$ cat src/rtl/stopwatch_adjust_unit.sv
// stopwatch_adjust_unit
// Preset, +/-1 second adjust and error-pattern select for the MM:SS BCD
// stopwatch. Produces a registered load word and strobe for the counter chain
// and the registered error-display selection.
// Build option: define STOPWATCH_ADJUST_WRAP_EN to make out-of-window adjust
// results wrap to the opposite bound instead of clamping to the near one.
module stopwatch_adjust_unit #(
   parameter logic [15:0] MIN_VALUE = 16'h1020,
   parameter logic [15:0] MAX_VALUE = 16'h4930,
   parameter logic [15:0] ERR_CODE0 = 16'hEEEE,
   parameter logic [15:0] ERR_CODE1 = 16'h5555
) (
   input  logic        clk_in,
   input  logic        RESET,
   input  logic        REVERSE,
   input  logic        ADD,
   input  logic        SUBTRACT,
   input  logic [15:0] PREV_Q,
   input  logic        ERROR_1,
   input  logic        ERROR_2,
   output logic [15:0] LOAD_VALUE,
   output logic        LOAD_EN,
   output logic        OUT_OF_RANGE,
   output logic        ERROR_INDEX,
   output logic        ERROR_ACTIVE,
   output logic [15:0] ERROR_CODE
);

   // +1 second in mixed radix {m10, m1, s10, s1}
   function automatic logic [15:0] bcd_inc(input logic [15:0] q);
      logic [3:0] m10, m1, s10, s1;
      m10 = q[15:12];
      m1  = q[11:8];
      s10 = q[7:4];
      s1  = q[3:0];
      if (s1 == 4'd9) begin
         s1 = 4'd0;
         if (s10 == 4'd5) begin
            s10 = 4'd0;
            if (m1 == 4'd9) begin
               m1  = 4'd0;
               m10 = m10 + 4'd1;
            end else begin
               m1 = m1 + 4'd1;
            end
         end else begin
            s10 = s10 + 4'd1;
         end
      end else begin
         s1 = s1 + 4'd1;
      end
      return {m10, m1, s10, s1};
   endfunction

   // -1 second in mixed radix {m10, m1, s10, s1}
   function automatic logic [15:0] bcd_dec(input logic [15:0] q);
      logic [3:0] m10, m1, s10, s1;
      m10 = q[15:12];
      m1  = q[11:8];
      s10 = q[7:4];
      s1  = q[3:0];
      if (s1 == 4'd0) begin
         s1 = 4'd9;
         if (s10 == 4'd0) begin
            s10 = 4'd5;
            if (m1 == 4'd0) begin
               m1  = 4'd9;
               m10 = m10 - 4'd1;
            end else begin
               m1 = m1 - 4'd1;
            end
         end else begin
            s10 = s10 - 4'd1;
         end
      end else begin
         s1 = s1 - 4'd1;
      end
      return {m10, m1, s10, s1};
   endfunction

   // Any digit outside its legal range (m10 1..4, m1 0..9, s10 0..5, s1 0..9)
   function automatic logic digit_illegal(input logic [15:0] q);
      return (q[15:12] < 4'd1) || (q[15:12] > 4'd4) ||
             (q[11:8] > 4'd9) || (q[7:4] > 4'd5) || (q[3:0] > 4'd9);
   endfunction

   logic        r_add_d;
   logic        r_sub_d;
   logic [15:0] r_load_value;
   logic        r_load_en;
   logic        r_out_of_range;
   logic        r_error_index;
   logic        r_error_active;
   logic [15:0] r_error_code;

   logic        w_add_p;
   logic        w_sub_p;
   logic        w_adjust;
   logic [15:0] w_step;
   logic        w_oor;
   logic        w_idx;
   logic [15:0] w_adj_value;
   logic [15:0] w_preset;
   logic        w_error_index;

   assign w_add_p       = ADD & ~r_add_d;
   assign w_sub_p       = SUBTRACT & ~r_sub_d;
   assign w_adjust      = w_add_p ^ w_sub_p;
   assign w_preset      = REVERSE ? MAX_VALUE : MIN_VALUE;
   assign w_error_index = ERROR_2 & ~ERROR_1;

   // Adjust result, window check and clamp/wrap selection for the adjust path
   always_comb begin
      w_step      = 16'h0000;
      w_oor       = 1'b0;
      w_idx       = 1'b0;
      w_adj_value = 16'h0000;
      if (w_add_p) begin
         w_step = bcd_inc(PREV_Q);
      end else begin
         w_step = bcd_dec(PREV_Q);
      end
      // With legal input digits the BCD word orders like its magnitude
      w_oor = digit_illegal(PREV_Q) || (w_step > MAX_VALUE) || (w_step < MIN_VALUE);
`ifdef STOPWATCH_ADJUST_WRAP_EN
      w_idx = ~ADD;
`else
      w_idx = ADD;
`endif
      if (w_oor) begin
         w_adj_value = w_idx ? MAX_VALUE : MIN_VALUE;
      end else begin
         w_adj_value = w_step;
      end
   end

   // Registered load word/strobe, edge history and error selection
   always_ff @(posedge clk_in) begin
      if (RESET) begin
         r_add_d        <= ADD;
         r_sub_d        <= SUBTRACT;
         r_load_en      <= 1'b1;
         r_load_value   <= w_preset;
         r_out_of_range <= 1'b0;
         r_error_index  <= 1'b0;
         r_error_active <= 1'b0;
         r_error_code   <= ERR_CODE0;
      end else begin
         r_add_d        <= ADD;
         r_sub_d        <= SUBTRACT;
         r_error_index  <= w_error_index;
         r_error_active <= ERROR_1 | ERROR_2;
         r_error_code   <= w_error_index ? ERR_CODE1 : ERR_CODE0;
         if (w_adjust) begin
            r_load_en      <= 1'b1;
            r_load_value   <= w_adj_value;
            r_out_of_range <= w_oor;
         end else begin
            r_load_en      <= 1'b0;
            r_load_value   <= r_load_value;
            r_out_of_range <= 1'b0;
         end
      end
   end

   assign LOAD_VALUE   = r_load_value;
   assign LOAD_EN      = r_load_en;
   assign OUT_OF_RANGE = r_out_of_range;
   assign ERROR_INDEX  = r_error_index;
   assign ERROR_ACTIVE = r_error_active;
   assign ERROR_CODE   = r_error_code;

endmodule

$ cat config.mk
export PLATFORM = asap7
export DESIGN_NAME = stopwatch_adjust_unit
export DESIGN_NICKNAME = d
export VERILOG_FILES = /design/src/rtl/stopwatch_adjust_unit.sv
export SDC_FILE = /design/constraint.sdc
export NUM_CORES = 1
export LEC_CHECK = 0
export ABC_AREA = 0
export BUFFER_PORTS_ARGS = -buffer_cell BUFx2_ASAP7_75t_R
export CORE_MARGIN = 1
export CORE_UTILIZATION = 59
export CORNER = WC
export CTS_CLUSTER_SIZE = 12
export DETAILED_ROUTE_END_ITERATION = 16
export GPL_TIMING_DRIVEN = 0
export PLACE_DENSITY = 0.88
export SETUP_SLACK_MARGIN = 5.0
export SYNTH_ARGS = -nofsm -noshare
export SYNTH_HDL_FRONTEND = slang
export SYNTH_SLANG_ARGS = --single-unit
export TNS_END_PERCENT = 100
$ cat constraint.sdc
# times in ps, capacitances in fF
create_clock -name clk_in -period 1505 [get_ports clk_in]
set_input_delay 301 -clock clk_in [delete_from_list [all_inputs] [get_ports clk_in]]
set_output_delay 301 -clock clk_in [all_outputs]
set_load 1 [all_outputs]
* Yosys cells after proc, flatten, opt, wreduce, memory -nomap -nowiden
Index checks and enable logic that the tools add are counted.
** Storage, ports and cells
- Bits of input ports :: 23
- Bits in registers :: 38
- Word-level logic and storage cells :: 72
** Cells by class
- Muxes and demuxes :: 26
- Add/subtract/negate cells :: 8
- Equal/unequal tests :: 3
- Reductions and logical operators :: 11
- Order comparisons :: 7
- Bitwise gates (word level) :: 9
** Operators with widths (count)
- $mux W16 :: 5
- $mux W4 :: 18
- $mux W15 :: 2
- $add A4 B1 Y4 const B :: 4
- $gt A16 B15 Y1 const B :: 1
- $lt A16 B13 Y1 const B :: 1
- $sub A4 B1 Y4 const B :: 4
- $logic_not A4 Y1 :: 3
- $eq A4 B4 Y1 const B :: 2
- $gt A4 B3 Y1 const B :: 2
- $gt A4 B4 Y1 const B :: 2
- $logic_or A1 B1 Y1 :: 6
- $eq A4 B3 Y1 const B :: 1
- $lt A4 B1 Y1 const B :: 1
- $not A1 Y1 :: 4
- $and A1 B1 Y1 :: 3
- $reduce_bool A2 Y1 :: 1
- $reduce_or A2 Y1 :: 1
- $mux W1 :: 1
- $or A1 B1 Y1 :: 1
- $xor A1 B1 Y1 :: 1

* Logic depth before layout (Yosys ltp)
- Depth after elaboration :: 11
- Gate-level depth with buffers :: 12
- Gate-level depth less buffers :: 9

* Worst setup path after synthesis
OpenSTA, ideal clock, no wires.
- Path type :: in2reg
- Start :: input PREV_Q[2]
- End :: register r_load_value[10] (netlist: LOAD_VALUE[10])
- Library setup time :: 29.8 ps
- Stages :: 12
- Path buffers :: 3
- Data required time :: 1475.2 ps
- Setup slack :: 661.8 ps
- Arrival time :: 813.4 ps
- Cell sequence :: BUFx6f -> OR4x1 -> BUFx6f -> OR3x2 -> OA31x2 -> XNOR2x1 -> OA31x2 -> OAI21x1 -> AOI22x1 -> OR4x1 -> BUFx6f -> OAI22x1
** Between the ends
- Cells in the longest elaborated chain, start to end :: 9
** RTL lines
- from (decl) :: line 18 : input logic [15:0] PREV_Q,
- $sub A4 B1 Y4, or another cell as far along :: line 76 : s1 = s1 - 4'd1;
- $mux W4, on equally long branches :: line 62, 36
- $mux W16 :: line 118 : if (w_add_p) begin
- $gt A16 B15 Y1 :: line 124 : w_oor = digit_illegal(PREV_Q) || (w_step > MAX_VALUE) || (w_step < MIN_VALUE);
- $logic_or A1 B1 Y1 (2 in series) :: line 124
- $mux W16 (*) :: line 130 : if (w_oor) begin
- $mux W16 (*) :: line 154 : if (w_adjust) begin
- $mux W16 (*) :: line 139 : if (RESET) begin
- to (signal assigned) :: line 143 : r_load_value <= w_preset;
- to (signal assigned) :: line 156 : r_load_value <= w_adj_value;
- to (signal assigned) :: line 160 : r_load_value <= r_load_value;
- to (decl) :: line 89 : logic [15:0] r_load_value;
Mark *: on every way between the ends. The rest lies on a longest branch, timed or not. The select of a mux whose other input is x is not followed.
A chain may end at the register's enable or synchronous reset.

* Final worst setup path
- Start :: input PREV_Q[3]
- End :: register r_load_value[10] (netlist: LOAD_VALUE[10])
Same word-level chain as after synthesis.

==> metrics.txt <==
vias in the first global route 2174; Startpoint Class primary input; final setup TNS 0 ps; Initial Util ~62%; Logic pwr share 36.4%; crit-path max cell delay 70 ps; CP max stage cell OR4x1; Longest Clk Path Bufs 2; Setup Slack @ Placement 619.0 ps; Seq. cell area 6.415 um2; Rows 25; DPL Wire Length 462.7 um; Req. time, crit path 1549 ps; Port Buffer Count 47; synth warn 1; Buffers & Inverters on Critical Path 3; max frequency 1231 MHz; Seq/Total Area, Yosys 21.89%; final setup fails 0; Yosys cell types 39; async set-reset flop share out of synthesis 0%; Pre-antenna DRT Iters 3; Nets 330; Final Slew Violations 0; die width between 9 and 10 um; Worst R2R Setup Slack between 800 and 900 ps; Internal Pwr Total about 0.023 mW; Sequential Power Share about 44%; worst min path class flip-flop to flip-flop; worst setup path class primary input to flip-flop; Post-synth top flop DFFHQNx1; clk root buf BUFx2; number of hold buffers added after cts 0; routability cong. between 0.4 and 0.5; net switching power about 0.010 mW; DR WL M3 246 um; Syn Inst Count 252; Final Skew 8.327 ps; Top delay family on crit path simple AND/OR/NAND/NOR gates; PD cells ~950 nW/um2; global-route wire length before repair 907 um; io pins 59; cell area after placement about 34 um2; routed wl M4 about 68 um; Synth top area share 21.89%; synthesized area per cell between 0.1 and 0.15 um2; # fillers 258; Finished Layout Cells approximately 360; Slew @ Worst Pin 89.21 ps; Residual DRC 0; antenna cells 0; Crit path depth 12; clock sink count 22; Setup crit end kind flip-flop; Post-synth top cells 40 x INVx1, 30 x BUFx2, 22 x DFFHQNx1, 12 x AND2x2; final instance area 34.66 um2; # H-tree levels 1; DIE HEIGHT roughly 9.0 um; Design Power ~0.033 mW; M2 wire length 206 um; post-synthesis register bit count 22; antenna-violating nets left 0; Leak 391.6 nW; dpl cells 352; cells on worst reg2reg path 10; post_cts resized 0; fin crit period 812.2 ps; status finished clean; Synth area leaders DFFHQNx1 22%, BUFx2 7.5%, INVx1 6.0%; Worst Path Arrival between 800 and 900 ps; Iteration-0 DRC Markers 53; CP cell instances BUFx2 > OR4x1 > BUFx6f > OR3x2 > OA31x2 > XNOR2x1 > OA31x2 > OAI21x1 > AOI22x1 > OR4x1 > BUFx6f > OAI22x1; Skew-Pair Late Insertion Delay slightly below 70 ps; Layout area overhead 18.26%; Sw Share 30.73%; routed vias/inst 6.584; WHS Path Cells 1; Fin. Hold Viols 0; Post-Syn Area a little under 30 um2; Clk pwr share 19.5%; leading area contributor after synthesis DFFHQNx1; count leader, synth INVx1; final worst slack 692.8 ps; WHS 75.78 ps; Slew HR ~70%; core outline area 47.39 um2; Post-CTS Setup Inserts 0; post-layout util 73.14%; wire length per cell between 1.5 and 2 um; Vias 2344; TritonCTS clock tree done; total clock buffers created by CTS 3; final worst path period share 53.97%; crit-path max FO 8; Post-Route WL 541 um; share of layout cells above drive strength 1 44.77%; largest net degree at the start of global routing 13; VDD IR max 0.4484 mV; GRT Overall Usage under 10%; MaxCap Viol Count 0; grt ovf 0; RSZ-0062 raised after global routing false; CTS clock-pin slew for the worst setup and hold paths around 54 ps; Die Area around 82 um2; multi-input logic area 18.34 um2
## final timing paths
| check | start | end |
|---|---|---|
| worst max register to register | r_add_d$_DFF_P_ | LOAD_VALUE[10]$_SDFFCE_PP0P_ |
| worst min-delay path | LOAD_VALUE[2]$_SDFFCE_PP0P_ | LOAD_VALUE[2]$_SDFFCE_PP0P_ |
| worst max-delay path | PREV_Q[3] | LOAD_VALUE[10]$_SDFFCE_PP0P_ |
| worst min register to register | LOAD_VALUE[2]$_SDFFCE_PP0P_ | LOAD_VALUE[2]$_SDFFCE_PP0P_ |
## cell type report
class	count	share of cell area, %
plain buffers	34	7.825
tie cells	5	0.6310
clock buffers	4	0.9676
flip-flops and latches	22	18.51
well taps	50	4.207
inverters	40	5.048
repair buffers	47	9.886
multi-input cells	154	52.92
## state kept, by name, indices dropped and copies added, names as in the netlist
signal,flops
OUT_OF_RANGE,1
ERROR_ACTIVE,1
r_sub_d,1
LOAD_VALUE,15
ERROR_CODE,2
LOAD_EN,1
r_add_d,1
## cells by family after synthesis
group	count (synthesis)	synth area share (%)
buffers and inverters	74	15.22
other	2	0.2985
XOR/XNOR	8	4.428
flip-flops	22	21.89
AND/OR/NAND/NOR	75	24.38
AO/OA/AOI/OAI	71	33.78
## worst register-to-register path: stages, from the launching register on
cell and delay [ps]:
DFFHQNx1 100, AND2x2 56, AND4x1 58, AND5x1 73, OR3x1 42, AO22x1 48
OA31x2 51, AOI22x1 31, OR4x1 70, BUFx6f 38, OAI22x1 22
## power by group through the flow
stage	sequential, mW	combinational (mW)	clock [mW]
CTS	0.0146	0.0120	0.00655
finish	0.0146	0.0120	0.00645
global placement	0.0152	0.0119	0
detailed placement	0.0152	0.0120	0
global route	0.0147	0.0126	0.00681
floorplan	0.0152	0.00921	0
## cell usage in the layout, fill, tap and decap left out, types with 2 or more instances in the layout
cell and n:
AO211x2 4, OR3x1 8, AND4x1 5, AO221x1 2, AOI211x1 7, XNOR2x2 6
AND2x2 12, OAI21x1 7, OA21x2 6, OR5x1 3, AOI21x1 2, OR4x1 9
OA33x2 4, NOR2x1 8, DFFHQNx1 22, OAI22x1 8, AND5x1 2, INVx1 40
BUFx6f 3, AO21x1 10, BUFx2 80, AO32x1 4, AND3x1 9, TIEHIx1 4
NAND3x1 2, OA211x2 6, AO22x1 2, NAND2x1 10, OA31x2 5, OR2x2 5
OA22x2 2
## layer usage
| layer | global-route usage [%] | up-vias | part of all wire, % |
|---|---|---|---|
| M1 | - | 976 | - |
| M2 | 18.86 | 1209 | 38 |
| M3 | 16.89 | 139 | 45 |
| M4 | 2.292 | 20 | 13 |
| M5 | 2.399 | 0 | 3.7 |
| M6 | 0 | 0 | 0 |
| M7 | 0 | - | 0 |
No activity file was read; power rests on OpenSTA's default activity.
